`config.mk`:
```
export PLATFORM = ihp-sg13g2
export DESIGN_NAME = fsm_driver_flat
export DESIGN_NICKNAME = d
export VERILOG_FILES = /design/src/rtl/fsm_driver_if.sv /design/src/rtl/fsm_driver.sv /design/src/flat_wrapper.sv
export SDC_FILE = /design/constraint.sdc
export NUM_CORES = 1
export LEC_CHECK = 0
export ABC_AREA = 1
export BUFFER_PORTS_ARGS = -buffer_cell sg13g2_buf_2
export CAP_MARGIN = 25
export CELL_PAD_IN_SITES_DETAIL_PLACEMENT = 0
export CELL_PAD_IN_SITES_GLOBAL_PLACEMENT = 1
export CORE_MARGIN = 24
export CORE_UTILIZATION = 40
export CTS_CLUSTER_DIAMETER = 200
export DETAILED_ROUTE_END_ITERATION = 10
export PLACE_DENSITY = 0.82
export SLEW_MARGIN = 40
export SYNTH_ARGS = -nofsm -noshare
export SYNTH_HDL_FRONTEND = slang
export SYNTH_SLANG_ARGS = --single-unit
```
`constraint.sdc`:
```
create_clock -name clock -period 1.1 [get_ports clock]
set_input_delay 0.055 -clock clock [delete_from_list [all_inputs] [get_ports clock]]
set_output_delay 0.055 -clock clock [all_outputs]
set_load 0.005 [all_outputs]
```
`src/rtl/fsm_driver_if.sv`:
```
// Request handshake and ring-FSM bus between the initiator (fsm_driver)
// and its environment. The slave view is the driver itself: it accepts
// requests and drives the state/strobes to the next-state block. The
// master view is the environment: it issues requests and returns y.
interface fsm_driver_if;
    logic       req_valid;
    logic       req_ready;
    logic [1:0] req_target;
    logic [1:0] a;
    logic       i0;
    logic       i1;
    logic       i2;
    logic [1:0] y;
    logic       done;
    logic       done_err;

    modport slave (
        input  req_valid, req_target, y,
        output req_ready, a, i0, i1, i2, done, done_err
    );

    modport master (
        output req_valid, req_target, y,
        input  req_ready, a, i0, i1, i2, done, done_err
    );
endinterface

```
`src/rtl/fsm_driver.sv`:
```
// Initiator for the 3-state ring FSM (0->1->2->0). Holds the state register,
// strobes the matching advance line, captures the returned next state and
// walks the ring until it reaches a requested target, checking each step.
module fsm_driver #(
    parameter int GAP   = 0,
    parameter int CNT_W = 8
) (
    input  logic             clock,
    input  logic             reset,
    fsm_driver_if.slave      bus,
    input  logic             err_clr,
    output logic             busy,
    output logic             err,
    output logic [CNT_W-1:0] step_count
);

    localparam logic [1:0] S_IDLE = 2'd0;
    localparam logic [1:0] S_STEP = 2'd1;
    localparam logic [1:0] S_WAIT = 2'd2;
    localparam logic [1:0] S_DONE = 2'd3;

    localparam logic [3:0]       GAP_RELOAD = (GAP > 0) ? 4'(GAP - 1) : 4'd0;
    localparam logic [CNT_W-1:0] CNT_MAX    = '1;

    logic [1:0] st;
    logic [1:0] a_q;
    logic [1:0] n_q;
    logic [3:0] gap_q;
    logic       derr_q;

    logic       accept;
    logic       bad_req;
    logic       mismatch;
    logic       err_set;
    logic [1:0] n_acc;
    logic [1:0] y_exp;

    // Ring successor; state 3 is off the ring and maps back to 0.
    function automatic logic [1:0] ring_succ(input logic [1:0] s);
        return (s == 2'd2 || s == 2'd3) ? 2'd0 : s + 2'd1;
    endfunction

    // Number of forward steps from s to t around the 3-state ring.
    function automatic logic [1:0] ring_dist(input logic [1:0] t, input logic [1:0] s);
        logic [2:0] d;
        d = {1'b0, t} + 3'd3 - {1'b0, s};
        return (d >= 3'd3) ? 2'(d - 3'd3) : d[1:0];
    endfunction

    assign bus.req_ready = reset && (st == S_IDLE);
    assign bus.a         = a_q;
    assign bus.i0        = (st == S_STEP) && (a_q == 2'd0);
    assign bus.i1        = (st == S_STEP) && (a_q == 2'd1);
    assign bus.i2        = (st == S_STEP) && (a_q == 2'd2);
    assign bus.done      = (st == S_DONE);
    assign bus.done_err  = (st == S_DONE) && derr_q;
    assign busy          = (st != S_IDLE);

    // Request decode, step check and error-set conditions.
    always_comb begin
        accept   = bus.req_valid && bus.req_ready;
        bad_req  = (bus.req_target == 2'd3) || (a_q == 2'd3);
        n_acc    = ring_dist(bus.req_target, a_q);
        y_exp    = ring_succ(a_q);
        mismatch = (st == S_STEP) && (bus.y != y_exp);
        err_set  = (accept && bad_req) || mismatch;
    end

    // Control FSM: accept, step/wait loop, one-cycle done.
    always_ff @(posedge clock or negedge reset) begin
        if (!reset) begin
            st     <= S_IDLE;
            a_q    <= 2'd0;
            n_q    <= 2'd0;
            gap_q  <= 4'd0;
            derr_q <= 1'b0;
        end else begin
            case (st)
                S_IDLE: begin
                    if (accept) begin
                        derr_q <= bad_req;
                        if (bad_req) begin
                            st <= S_DONE;
                            // A corrupted register is pulled back onto the ring.
                            if (a_q == 2'd3) a_q <= 2'd0;
                        end else if (n_acc == 2'd0) begin
                            st <= S_DONE;
                        end else begin
                            st  <= S_STEP;
                            n_q <= n_acc;
                        end
                    end
                end
                S_STEP: begin
                    a_q <= bus.y;
                    n_q <= n_q - 2'd1;
                    if (mismatch) begin
                        derr_q <= 1'b1;
                        st     <= S_DONE;
                    end else if (n_q == 2'd1) begin
                        st <= S_DONE;
                    end else if (GAP > 0) begin
                        st    <= S_WAIT;
                        gap_q <= GAP_RELOAD;
                    end
                end
                S_WAIT: begin
                    if (gap_q == 4'd0) st <= S_STEP;
                    else               gap_q <= gap_q - 4'd1;
                end
                default: begin
                    st     <= S_IDLE;
                    derr_q <= 1'b0;
                end
            endcase
        end
    end

    // Sticky error flag; a new error wins over a same-cycle clear.
    always_ff @(posedge clock or negedge reset) begin
        if (!reset)       err <= 1'b0;
        else if (err_set) err <= 1'b1;
        else if (err_clr) err <= 1'b0;
    end

    // Saturating count of strobes issued (one per STEP cycle).
    always_ff @(posedge clock or negedge reset) begin
        if (!reset) begin
            step_count <= '0;
        end else if (st == S_STEP && step_count != CNT_MAX) begin
            step_count <= step_count + 1'b1;
        end
    end

endmodule

```
`src/flat_wrapper.sv`:
```
// flat-port wrapper written by rule: the top's interface ports become plain ports
module fsm_driver_flat 
#(
    parameter int GAP   = 0,
    parameter int CNT_W = 8
)
  (clock, reset, err_clr, busy, err, step_count, bus_req_valid, bus_req_target, bus_y, bus_req_ready, bus_a, bus_i0, bus_i1, bus_i2, bus_done, bus_done_err);
  fsm_driver_if bus_i ();
  input  logic clock;
  input  logic reset;
  input  logic err_clr;
  output logic busy;
  output logic err;
  output logic [CNT_W-1:0] step_count;
  input wire logic [$bits(bus_i.req_valid)-1:0] bus_req_valid;
  input wire logic [$bits(bus_i.req_target)-1:0] bus_req_target;
  input wire logic [$bits(bus_i.y)-1:0] bus_y;
  output wire logic [$bits(bus_i.req_ready)-1:0] bus_req_ready;
  output wire logic [$bits(bus_i.a)-1:0] bus_a;
  output wire logic [$bits(bus_i.i0)-1:0] bus_i0;
  output wire logic [$bits(bus_i.i1)-1:0] bus_i1;
  output wire logic [$bits(bus_i.i2)-1:0] bus_i2;
  output wire logic [$bits(bus_i.done)-1:0] bus_done;
  output wire logic [$bits(bus_i.done_err)-1:0] bus_done_err;
  assign bus_i.req_valid = bus_req_valid;
  assign bus_i.req_target = bus_req_target;
  assign bus_i.y = bus_y;
  assign bus_req_ready = bus_i.req_ready;
  assign bus_a = bus_i.a;
  assign bus_i0 = bus_i.i0;
  assign bus_i1 = bus_i.i1;
  assign bus_i2 = bus_i.i2;
  assign bus_done = bus_i.done;
  assign bus_done_err = bus_i.done_err;
  fsm_driver #(.GAP(GAP), .CNT_W(CNT_W)) u_core (.clock(clock), .reset(reset), .bus(bus_i), .err_clr(err_clr), .busy(busy), .err(err), .step_count(step_count));
endmodule
```
## Yosys cells after proc, flatten, opt, wreduce, memory -nomap -nowiden

Cells that the tools add are included.
Widths: inputs -> output; s select.

| operators by class | value |
|---|---|
| mux-type cells | 22 |
| equality and inequality tests | 18 |
| reductions and logical operators | 24 |
| bitwise gates (word level) | 2 |
| add/subtract/negate cells | 7 |
| $lt $le $gt $ge | 1 |

Operator list:

| kind | number |
|---|---|
| $mux 2 | 14 |
| $eq 2x2->1 const B | 5 |
| $logic_and 1x1->1 | 9 |
| $add 8x1->8 const B | 1 |
| $ne 2x1->1 const B | 4 |
| $ne 8x8->1 const B | 1 |
| $pmux 2 s2 | 2 |
| $reduce_and 4->1 | 2 |
| $eq 2x1->1 const B | 3 |
| $logic_not 2->1 | 3 |
| $ne 2x2->1 const B | 3 |
| $pmux 2 s3 | 1 |
| $reduce_and 3->1 | 2 |
| $reduce_bool 2->1 | 3 |
| $logic_not 4->1 | 1 |
| $mux 1 | 4 |
| $sub 4x1->4 const B | 1 |
| $add 2x2->3 const B | 1 |
| $ge 3x2->1 const B | 1 |
| $logic_or 1x1->1 | 3 |
| $ne 3x2->1 const B | 1 |
| $pmux 1 s3 | 1 |
| $sub 3x2->3 | 1 |
| $add 2x1->2 const B | 1 |
| other kinds (5) | 6 |

| storage, ports and cells | value |
|---|---|
| output and inout bits | 18 |
| input bits | 8 |
| logic and storage cells | 81 |
| flip-flop bits (word level) | 20 |

## Logic depth before layout (Yosys ltp)

Gate-level depths: netlist of run 1.

| depth | value |
|---|---|
| depth in word-level cells | 9 |
| mapped depth | 10 |
| depth with buffers taken out | 10 |

## Worst setup path before layout of run 1

OpenSTA, ideal clock, no wires.

| timing path | value |
|---|---|
| path type | register to register |
| from | reg u_core.step_count[0] |
| to | reg u_core.step_count[0] |
| path buffers | 0 |
| required time | 975 ps |
| cell stages (with the launch flop) | 9 |
| path slack | 75 ps |
| data arrival time | 900 ps |
| setup time | 125 ps |
| clock period less this slack | 1025 ps |
| cells stage by stage | dfrbpq_1 -> nand3_1 -> nor2b_2 -> nand2_2 -> nor2b_2 -> nand2_2 -> nand2_2 -> nand2_2 -> xor2_1 |

| on the way | value |
|---|---|
| cells in the longest elaborated chain, start to end | 2 |
| elaborated cells on any way between the ends | 3 |
| classes of those cells | 1 x add/sub; 1 x eq/ne; 1 x reduce/logical |

Ends and longest elaborated chain:

| what | line | RTL |
|---|---|---|
| from (decl) | fsm_driver.sv:14 | `output logic [CNT_W-1:0] step_count` |
| from (signal assigned) | fsm_driver.sv:131 | `step_count <= step_count + 1'b1;` |
| branches (longest 2 deep; another with $add 8x1->8) | n/a |  |

Several ways; the timed one is not identified.
A chain may end at the register's enable or synchronous reset.

## Final worst setup path of run 1

| timing path | value |
|---|---|
| from | reg u_core.step_count[2] |
| to | reg u_core.step_count[0] |

| on the way | value |
|---|---|
| cells in the longest elaborated chain, start to end | 2 |

Ends and longest elaborated chain:

| what | line | RTL |
|---|---|---|
| $ne 8x8->1 | fsm_driver.sv:130 | `end else if (st == S_STEP && step_count != CNT_MAX) begin` |
| $logic_and 1x1->1 | fsm_driver.sv:130 |  |

Every way passes these cells.

==> summary.md, run 1 <==
| Metric | Value |
|---|---|
| Status | `finished, final reports clean` |
| Hold path depth | `3` |
| Clock Root Buffer | `buf_4` |
| Pwr dens | `1210 nW/um^2` |
| Well Taps | `0` |
| Syn nets | `158` |
| Synthesis-to-layout area growth | `23.8%` |
| Total wire length | `3.89 mm` |
| Largest net degree at the start of global routing | `9` |
| Final setup vio count | `0` |
| Ports | `26` |
| First drt pass iteration count | `4` |
| Final Slew Violations | `0` |
| Fraction of layout cells with a size suffix above 1 | `25.0%` |
| Delay-heaviest family, CP | `simple AND/OR/NAND/NOR gates` |
| Crit path time final | `a little over 1 ns` |
| Highest clock rate | `993 MHz` |
| Port Buffer Count | `25` |
| Worst VDD drop | `17,600 uV` |
| Die W | `about 120 um` |
| Worst-path fanout max | `6` |
| Detailed placement HPWL | `3.23 mm` |
| CP max stage cell | `dfrbpq_2` |
| Initial antenna violation count | `0` |
| Worst Setup Start Kind | `register` |
| Metal3 WL | `roughly 1.7 mm` |
| Final TNS setup | `0 ns` |
| Proportion of netlist area held by the largest area contributor | `47.3%` |
| Synth cell types | `17` |
| # rows | `18` |
| Yosys warnings | `1` |
| Gr usage total | `4.09%` |
| Overflow after GRT | `0` |
| Syn_area_per_cell | `13.8 sq um` |
| Starting density of the core | `a little over two fifths` |
| Ant. Diodes | `0` |
| Post-Place Cells | `188` |
| HP Class | `primary input to register` |
| Clk_skew | `between 0.003 and 0.004 ns` |
| TritonCTS Buffers | `5` |
| Buf+Inv Stages, Crit Path | `0` |
| Core Region | `slightly below 5000 sq um` |
| Pins over their fanout limit | `0` |
| Total of max-cap violations | `0` |
| Setup crit end kind | `register` |
| Total Die Area | `14,400 sq um` |
| Lkg Pwr | `153 nW` |
| Worst-path cell chain | `nand3_1 > nor2b_2 > nand2_2 > nor2b_2 > nand2_2 > nand2_2 > nand2_2 > xor2_1` |
| CP arrival | `1.07 ns` |
| Post-synthesis cell count | `150` |
| GPL Wtd Cong | `0.488` |
| Post-synth top area cell | `dfrbpq_1` |
| DR WL/cell | `approximately 19 um` |
| Die height | `120 um` |
| WP depth | `8` |
| DRC violations left | `0` |
| Pin slew with the least headroom to its limit | `0.236 ns` |
| Highest metal used | `Metal4` |
| CTS tree | `built` |
| Metal4 Wirelength | `52 um` |
| CP peak stage delay | `0.20 ns` |
| Synth area leaders | `dfrbpq_1 47%, nand2_1 12%, inv_1 5.5%, nand3_1 5.3%, a21oi_1 4.4%` |
| Non-Filler Instances | `200` |
| DRT Metal2 WL | `2.14 mm` |
| Fin. Hold Viols | `0` |
| Final Cycle Share | `91.6%` |
| Min Hold Slack | `0.0495 ns` |
| Wire length of the first global-routing pass | `6.42 mm` |
| Relative slew slack | `90.6%` |
| Via density | `between 5 and 6` |
| H-Tree Depth | `2` |
| Critical path class | `register to register` |
| Clk slew on worst S/H paths | `0.04 ns` |
| Post-DRT Antenna Nets | `0` |
| Final Net Count | `210` |
| Clock sinks | `20` |
| Seq/Total Area, Yosys | `47.3%` |
| Vias in the first global route | `1,107` |
| Clk Latency, worst-skew pair | `approximately 0.19 ns` |
| Vias | `1,029` |
| Post-synthesis register bit count | `20` |
| Cell Area, Synth | `roughly 2100 sq um` |
| Reg2Reg Depth | `8` |
| DRT iter0 DRCs | `78` |
| Critical path required time | `roughly 1.2 ns` |
| Clock Path Buffers | `2` |
| Cell mode on critical path | `nand2_2` |
## cell type report
type                       instances  area (sq um)
inverter                          21           116
sequential                        20           985
fill                             309          2300
timing repair buffer              45           385
clock buffer                       5          72.6
multi-input combinational        109          1000
## power by group
part | internal [mW] | switching, mW | total [mW]
combinational | 0.597 | 0.721 | 1.32
sequential | 1.36 | 0.116 | 1.47
clock | 0.167 | 0.150 | 0.317
total | 2.12 | 0.987 | 3.11
## stage by stage
step / utilization, % / setup slack, ns / cell area [sq um] / power [mW]
floorplan: - / 0.0748 / 2070 / 2.25
global placement: 49.2 / 0.0465 / 2390 / 2.70
detailed placement: 49.2 / 0.0215 / 2390 / 2.73
CTS: 51.0 / 0.0142 / 2480 / 3.06
global route: 52.6 / -0.00617 / 2560 / 3.38
finish: 52.6 / 0.0929 / 2560 / 3.11
## registers in the layout, indices dropped and copies added (netlist names)
| name | flops |
|---|---|
| u_core.n_q | 2 |
| u_core.step_count | 8 |
| u_core.bus.a | 2 |
| u_core.err | 1 |
| u_core.derr_q | 1 |
| u_core.st | 2 |
| u_core.gap_q | 4 |
## layer usage
| metal | global-route usage [%] | up-vias |
|---|---|---|
| Metal5 | 0 | - |
| Metal4 | 0 | 0 |
| Metal3 | 6.48 | 13 |
| Metal2 | 10.3 | 423 |
| Metal1 | - | 593 |
## placed cells by master (no fill, tap or decap), drive strengths merged
master,n
a21oi,10
buf,49
dfrbpq,20
dlygate4sd3,1
inv,21
nand2,40
nand2b,3
nand3,12
nand3b,1
nor2,12
nor2b,9
nor3,4
o21ai,8
or2,1
xnor2,5
xor2,4
## worst min-delay path, cell delays in order
cell     delay (ns)
buf_2          0.06
inv_1          0.03
o21ai_1        0.05
## timing repair
action | 4_1_cts | 5_1_grt
endpoints found under the hold margin | 1 | 0
hold buffers | 1 | 0
setup endpoints to repair | 1 | 15
gates resized for setup | 1 | 10
pin swaps | 0 | 3
setup buffers | 0 | 6
## path summary, 6_finish.rpt
path	start	endpoint	slack [ns]
setup / recovery	u_core.step_count[2]	u_core.step_count[0]	0.09
hold / removal	bus_y[0]	u_core.bus.a[0]	0.05
setup reg to reg	u_core.step_count[2]	u_core.step_count[0]	0.09
hold reg to reg	u_core.gap_q[3]	u_core.gap_q[3]	0.28
max in group asynchronous	reset	u_core.step_count[1]	0.50
min in group asynchronous	reset	u_core.bus.a[0]	0.25
## kinds of logic (layout without fill, tap and decap cells)
logic type,Yosys count,in the layout,share of synthesized area (%)
DFF,20,20,47.3
buffers and inverters,21,71,5.52
AOI/OAI and AO/OA,18,18,7.89
xor gates and xnor gates,9,9,6.31
and+or+nand+nor,82,82,33.0
## cell usage after synthesis
| master | count |
|---|---|
| xor2_1 | 4 |
| or2_1 | 1 |
| o21ai_1 | 8 |
| nand3b_1 | 1 |
| nand2_2 | 5 |
| nand2_1 | 35 |
| nor2b_1 | 7 |
| nor2_1 | 11 |
| nor3_1 | 4 |
| nor2_2 | 1 |
| a21oi_1 | 10 |
| nand2b_1 | 3 |
| xnor2_1 | 5 |
| dfrbpq_1 | 20 |
| nand3_1 | 12 |
| inv_1 | 21 |
| nor2b_2 | 2 |
(Power assumes the default switching activity.)
==> run 2, diff against run 1 <==
--- a/config.mk
+++ b/config.mk
@@ -10,11 +10,11 @@
 export CAP_MARGIN = 25
 export CELL_PAD_IN_SITES_DETAIL_PLACEMENT = 0
 export CELL_PAD_IN_SITES_GLOBAL_PLACEMENT = 1
-export CORE_MARGIN = 24
-export CORE_UTILIZATION = 40
+export CORE_MARGIN = 20
+export CORE_UTILIZATION = 39
 export CTS_CLUSTER_DIAMETER = 200
 export DETAILED_ROUTE_END_ITERATION = 10
-export PLACE_DENSITY = 0.82
+export PLACE_DENSITY = 0.8
 export SLEW_MARGIN = 40
 export SYNTH_ARGS = -nofsm -noshare
 export SYNTH_HDL_FRONTEND = slang
==> run 2 against run 1 <==
  * Power grew 1.7%
  * Critical path depth is the same
  * Clock power grew 2%
  * First-iteration DRC count shrank 64%
  * Hold slack lost 0.038 ns
  * Design area grew 0.28%
  * Sequential share of layout area shrank 0.11 points
  * Via count grew 3.9%
  * Critical path type unchanged
==> summary.md, run 2 (synthesized netlist as in run 1, its figures left out) <==
| Metric | Value |
|---|---|
| Pwr dens | `1230 nW/um^2 (+1.4%)` |
| DRT iter0 DRCs | `28 (-64%)` |
| TritonCTS Buffers | `5 (unchanged)` |
| Setup crit end kind | `register` |
| Synthesis-to-layout area growth | `24.1%` |
| Clk Latency, worst-skew pair | `0.18 ns (about the same)` |
| R2r endpoint | `u_core.step_count[0]` |
| Fin. Hold Viols | `0 (unchanged)` |
| Critical path required time | `1.16 ns (about the same)` |
| Min Hold Slack | `0.0112 ns (-0.0383 ns)` |
| CP peak stage delay | `0.20 ns (about the same)` |
| Die W | `113 um (-5.9%)` |
| Cell mode on critical path | `nand2_2` |
| CTS tree | `built` |
| Clock Path Buffers | `2 (unchanged)` |
| Reg2Reg Depth | `8 (unchanged)` |
| Pin slew with the least headroom to its limit | `0.232 ns (-0.00327 ns)` |
| Vias in the first global route | `1,118 (+0.99%)` |
| Non-Filler Instances | `201 (+0.50%)` |
| Final setup vio count | `0 (unchanged)` |
| Total of max-cap violations | `0 (unchanged)` |
| GPL Wtd Cong | `0.519 (+6.4%)` |
| First drt pass iteration count | `3 (-1)` |
| WP depth | `8 (unchanged)` |
| Core Region | `4930 sq um (+1.3%)` |
| Clk_skew | `0.00166 ns (-0.00149 ns)` |
| Lkg Pwr | `157 nW (+3.1%)` |
| Clk slew on worst S/H paths | `0.04 ns (about the same)` |
| Most frequent cells in the layout | `31 x nand2_1, 25 x buf_2, 21 x inv_1, 20 x buf_1, 17 x dfrbpq_1` |
| Highest clock rate | `982 MHz (-1.1%)` |
| HP Class | `primary input to register` |
| Ports | `26 (unchanged)` |
| Setup ws final | `0.0818 ns (-0.0111 ns)` |
| Ant. Diodes | `0 (unchanged)` |
| FF-to-FF Start | `u_core.step_count[2]` |
| Hold buffer count at cts | `0 (-1)` |
| Detailed placement HPWL | `3.07 mm (-5.1%)` |
| Final Net Count | `211 (+0.48%)` |
| Clock Root Buffer | `buf_4` |
| Die height | `113 um (-5.9%)` |
| Fraction of layout cells with a size suffix above 1 | `24.9% (-0.12 points)` |
| # rows | `18 (unchanged)` |
| CP Launch Point | `u_core.step_count[2]` |
| R2R setup slack | `0.08 ns (about the same)` |
| Starting density of the core | `42.0% (-0.56 points)` |
| DRC violations left | `0 (unchanged)` |
| H-Tree Depth | `2 (unchanged)` |
| Pins over their fanout limit | `0 (unchanged)` |
| CP max stage cell | `dfrbpq_2` |
| Post-DRT Antenna Nets | `0 (unchanged)` |
| Relative slew slack | `90.7% (+0.13 points)` |
| Via density | `5.32 (+3.4%)` |
| Clock sinks | `20 (unchanged)` |
| Well Taps | `0 (unchanged)` |
| CP endpoint | `u_core.step_count[0]` |
| Delay-heaviest family, CP | `simple AND/OR/NAND/NOR gates` |
| Total wire length | `3.94 mm (+1.3%)` |
| Initial antenna violation count | `0 (unchanged)` |
| Buf+Inv Stages, Crit Path | `0 (unchanged)` |
| Status | `finished, final reports clean` |
| Leading cell type in the layout, fill and taps excluded | `nand2_1` |
| Worst-path fanout max | `7 (+1)` |
| Vias | `1,069 (+3.9%)` |
| Total Die Area | `12,700 sq um (-11%)` |
| Final Cycle Share | `92.6% (+1.0 points)` |
| Highest metal used | `Metal4` |
| Pre-CTS setup slack | `0.0243 ns (+0.00275 ns)` |
| Overflow after GRT | `0 (unchanged)` |
| Metal3 WL | `1.81 mm (+6.7%)` |
| Worst-path cell chain | `nand3_1 > nor2b_2 > nand2_2 > nor2b_2 > nand2_2 > nand2_2 > nand2_2 > xor2_1` |
| Worst Setup Start Kind | `register` |
| Crit path time final | `1.02 ns (+0.0111 ns)` |
| DRT Metal2 WL | `2.10 mm (-2.0%)` |
| Wire length of the first global-routing pass | `6.45 mm (+0.56%)` |
| DR WL/cell | `19.6 um (+0.81%)` |
| CP arrival | `1.08 ns (about the same)` |
| Top reg by flops | `u_core.step_count` |
| Largest net degree at the start of global routing | `9 (unchanged)` |
| Metal4 Wirelength | `33 um (-37%)` |
| Final Slew Violations | `0 (unchanged)` |
| Largest registers | `u_core.step_count x8, u_core.gap_q x4` |
| Port Buffer Count | `25 (unchanged)` |
| Post-Place Cells | `187 (-0.53%)` |
| Gr usage total | `4.58% (+0.49 points)` |
| Max reg flops | `8 (unchanged)` |
| Worst VDD drop | `9210 uV (-48%)` |
| Critical path class | `register to register` |
run 2: how the worst min path moves through the flow:
stage	from	end	slack, ns	depth (start not counted)
after floorplan	err_clr	u_core.err	0.14	1
after global placement	err_clr	u_core.err	0.20	2
after detailed placement	err_clr	u_core.err	0.22	2
after CTS	err_clr	u_core.err	0.008	2
after global routing	err_clr	u_core.err	0.007	2
final	err_clr	u_core.err	0.01	2
run 2: power breakdown:
part           internal (mW)  switching, mW  total, mW
sequential              1.36          0.135       1.49
combinational          0.618          0.728       1.35
clock                  0.167          0.156      0.323
total                   2.14           1.02       3.16
run 2: layout make-up:
class                   instances  area [sq um]
inverters                      21           114
fillers                       308          2360
repair buffers                 46           386
clock buffers                   5          72.6
flip-flops and latches         20           985
multi-input cells             109          1010
run 2: stage by stage:
stage,setup TNS [ns],instance area (sq um),total power [mW],util (%)
final,0,2570,3.16,52.1
after global routing,-0.00244,2570,3.41,52.1
after CTS,0,2460,3.04,49.8
after detailed placement,0,2380,2.71,48.3
after global placement,0,2380,2.69,48.3
after floorplan,0,2070,2.25,-
run 2: layer usage:
| metal | vias to the layer above | global-route usage [%] |
|---|---|---|
| Metal5 | - | 0 |
| Metal4 | 0 | 0 |
| Metal3 | 6 | 7.44 |
| Metal2 | 476 | 11.4 |
| Metal1 | 587 | - |
run 2: what timing repair did:
item	CTS	global route
setup buffers	0	9
gates resized for setup	0	13
endpoints found under the setup margin	0	14
==> run 3, diff against run 2 <==
--- a/config.mk
+++ b/config.mk
@@ -14,7 +14,7 @@
 export CORE_UTILIZATION = 39
 export CTS_CLUSTER_DIAMETER = 200
 export DETAILED_ROUTE_END_ITERATION = 10
-export PLACE_DENSITY = 0.8
+export PLACE_DENSITY_LB_ADDON = 0.1
 export SLEW_MARGIN = 40
 export SYNTH_ARGS = -nofsm -noshare
 export SYNTH_HDL_FRONTEND = slang
==> run 3 against run 2 <==
  * Core utilization down 1.1 points
  * Combinational power down 7%
  * Register-to-register slack about the same
  * Hold slack better by 0.042 ns
  * Setup slack better by 0.011 ns
  * Die area unchanged
  * Wire length down 0.48%
  * Clock power about the same
  * Sequential power about the same
  * Critical path depth up 1
  * Cell count down 3.0%
  * Count of clock-buffer cells in the layout unchanged
  * Largest cell class unchanged
==> summary.md, run 3 (synthesized netlist as in run 1, its figures left out) <==
| Metric | Value |
|---|---|
| Status | `finished, final reports clean` |
| Post-DRT Antenna Nets | `0 (unchanged)` |
| Leading cell type in the layout, fill and taps excluded | `nand2_1` |
| Highest clock rate | `993 MHz (+1.1%)` |
| R2R setup slack | `0.09 ns (about the same)` |
| TritonCTS Buffers | `5 (unchanged)` |
| Most frequent cells in the layout | `34 x nand2_1, 26 x buf_2, 21 x inv_1, 16 x dfrbpq_1, 13 x buf_1` |
| Critical path required time | `1.17 ns (about the same)` |
| Gr usage total | `4.56% (-0.017 points)` |
| HP Class | `primary input to register` |
| Fraction of layout cells with a size suffix above 1 | `24.6% (-0.26 points)` |
| Ant. Diodes | `0 (unchanged)` |
| Setup crit end kind | `register` |
| Synthesis-to-layout area growth | `21.6%` |
| Final Slew Violations | `0 (unchanged)` |
| Final TNS setup | `0 ns (unchanged)` |
| Clock sinks | `20 (unchanged)` |
| Hold worst-path end | `u_core.bus.a[0]` |
| Largest registers | `u_core.step_count x8, u_core.gap_q x4` |
| First drt pass iteration count | `3 (unchanged)` |
| Total wire length | `3.92 mm (-0.48%)` |
| Pins over their fanout limit | `0 (unchanged)` |
| Largest net degree at the start of global routing | `9 (unchanged)` |
| Total of max-cap violations | `0 (unchanged)` |
| R2r endpoint | `u_core.step_count[1]` |
| Core Region | `4930 sq um (unchanged)` |
| Hold path depth | `3 (+1)` |
| Well Taps | `0 (unchanged)` |
| Overall power | `3.08 mW (-2.4%)` |
| H-Tree Depth | `2 (unchanged)` |
| CP arrival | `1.08 ns (about the same)` |
| Worst VDD drop | `7730 uV (-16%)` |
| Post-DP Area | `2370 sq um (-0.61%)` |
| Die W | `113 um (unchanged)` |
| Fin. Hold Viols | `0 (unchanged)` |
| Top reg by flops | `u_core.step_count` |
| Pwr dens | `1230 nW/um^2 (-0.33%)` |
| Final Net Count | `205 (-2.8%)` |
| Wire length of the first global-routing pass | `6.16 mm (-4.6%)` |
| Reg2Reg Depth | `9 (+1)` |
| Via density | `5.13 (-3.6%)` |
| Vias | `1,000 (-6.5%)` |
| Critical path class | `register to register` |
| Die height | `113 um (unchanged)` |
| Fill cells | `311 (+0.97%)` |
| Detailed placement HPWL | `3.12 mm (+1.7%)` |
| DRT iter0 DRCs | `35 (+25%)` |
| Worst-path fanout max | `5 (-2)` |
| CTS tree | `built` |
| DR WL/cell | `20.1 um (+2.6%)` |
| Finished Cell Area | `2520 sq um (-2.0%)` |
| Port Buffer Count | `25 (unchanged)` |
| Lkg Pwr | `158 nW (+0.28%)` |
| Worst Setup Start Kind | `register` |
| Clock Root Buffer | `buf_4` |
| Relative slew slack | `91.8% (+1.1 points)` |
| RSZ-0062 raised after global routing | `false` |
| Clock Path Buffers | `2 (unchanged)` |
| Final setup vio count | `0 (unchanged)` |
| Layout Utilization | `51.0% (-1.1 points)` |
| DRC violations left | `0 (unchanged)` |
| Ports | `26 (unchanged)` |
| Total Die Area | `12,700 sq um (unchanged)` |
| Post-Place Cells | `185 (-1.1%)` |
| Pin slew with the least headroom to its limit | `0.204 ns (-0.0278 ns)` |
| Vias in the first global route | `1,036 (-7.3%)` |
| Non-Filler Instances | `195 (-3.0%)` |
| Clk Latency, worst-skew pair | `0.19 ns (about the same)` |
| Clk_skew | `0.00478 ns (+0.00312 ns)` |
| Overflow after GRT | `0 (unchanged)` |
| Initial antenna violation count | `0 (unchanged)` |
| Starting density of the core | `42.0% (unchanged)` |
| # rows | `18 (unchanged)` |
| Max reg flops | `8 (unchanged)` |
| Min-delay src | `bus_y[0]` |
| Final Cycle Share | `91.6% (-1.0 points)` |
| Clk slew on worst S/H paths | `0.04 ns (about the same)` |
| GPL Wtd Cong | `0.513 (-1.2%)` |
| Crit path time final | `1.01 ns (-0.0111 ns)` |
| FF-to-FF Start | `u_core.step_count[2]` |
run 3: cell count changes in the layout (fill, tap and decap cells not counted), sizes merged:
cell         change
buf              -7
dlygate4sd3      +1
run 3: report_power, final:
part / switching (mW) / total (mW) / internal, mW
clock network: 0.157 / 0.324 / 0.167
registers: 0.139 / 1.50 / 1.36
logic: 0.689 / 1.26 / 0.574
run 3: worst max path at each step:
stage                    startpoint              endpoint  slack, ns  depth (start not counted)
2_1_floorplan  u_core.step_count[0]  u_core.step_count[0]       0.07                          8
3_3_place_gp        u_core.bus.a[0]         u_core.n_q[1]       0.04                         10
3_5_place_dp        u_core.bus.a[0]         u_core.n_q[1]      0.003                         10
4_1_cts                u_core.st[0]                bus_i2      0.007                          6
5_1_grt        u_core.step_count[2]  u_core.step_count[5]       0.01                          9
6_report       u_core.step_count[2]  u_core.step_count[1]       0.09                          9
run 3: metal layers:
metal / vias to the layer above / wire length, um / part of all wire [%] / track usage (%)
Metal1: 578 / - / - / -
Metal2: 418 / 2160 / 55 / 11.3
Metal3: 4 / 1750 / 45 / 7.41
Metal4: 0 / 7 / 0.18 / 0
Metal5: - / 0 / 0 / 0
run 3: final cells by class:
class                      count  area (sq um)  share of cell area [%]
multi-input combinational    109           996                    39.6
sequential                    20           987                    39.2
clock buffer                   5          72.6                    2.88
timing repair buffer          40           347                    13.8
inverter                      21           114                    4.54
run 3: critical path: stages (launching register included):
cell and delay, ns:
dfrbpq_1 0.21, nand3_1 0.11, nor2b_2 0.08, nand2_2 0.07, nor2b_2 0.07, nand2_2 0.06, nand2_2 0.06, buf_1 0.10
nand3_1 0.08, nand2_1 0.05
run 3: timing repair:
item,4_1_cts,5_1_grt
hold endpoints to repair,0,1
setup buffers,0,4
pin swaps,1,2
endpoints found under the setup margin,3,15
resized for setup,2,8
hold buffers,0,1
run 3: per-stage QoR:
step / setup WS [ns] / hold WS (ns)
3_5_place_dp: 0.00331 / 0.210
3_3_place_gp: 0.0373 / 0.201
6_report: 0.0929 / 0.0534
2_1_floorplan: 0.0748 / 0.136
4_1_cts: 0.00701 / 0.0108
5_1_grt: 0.0118 / 0.0426
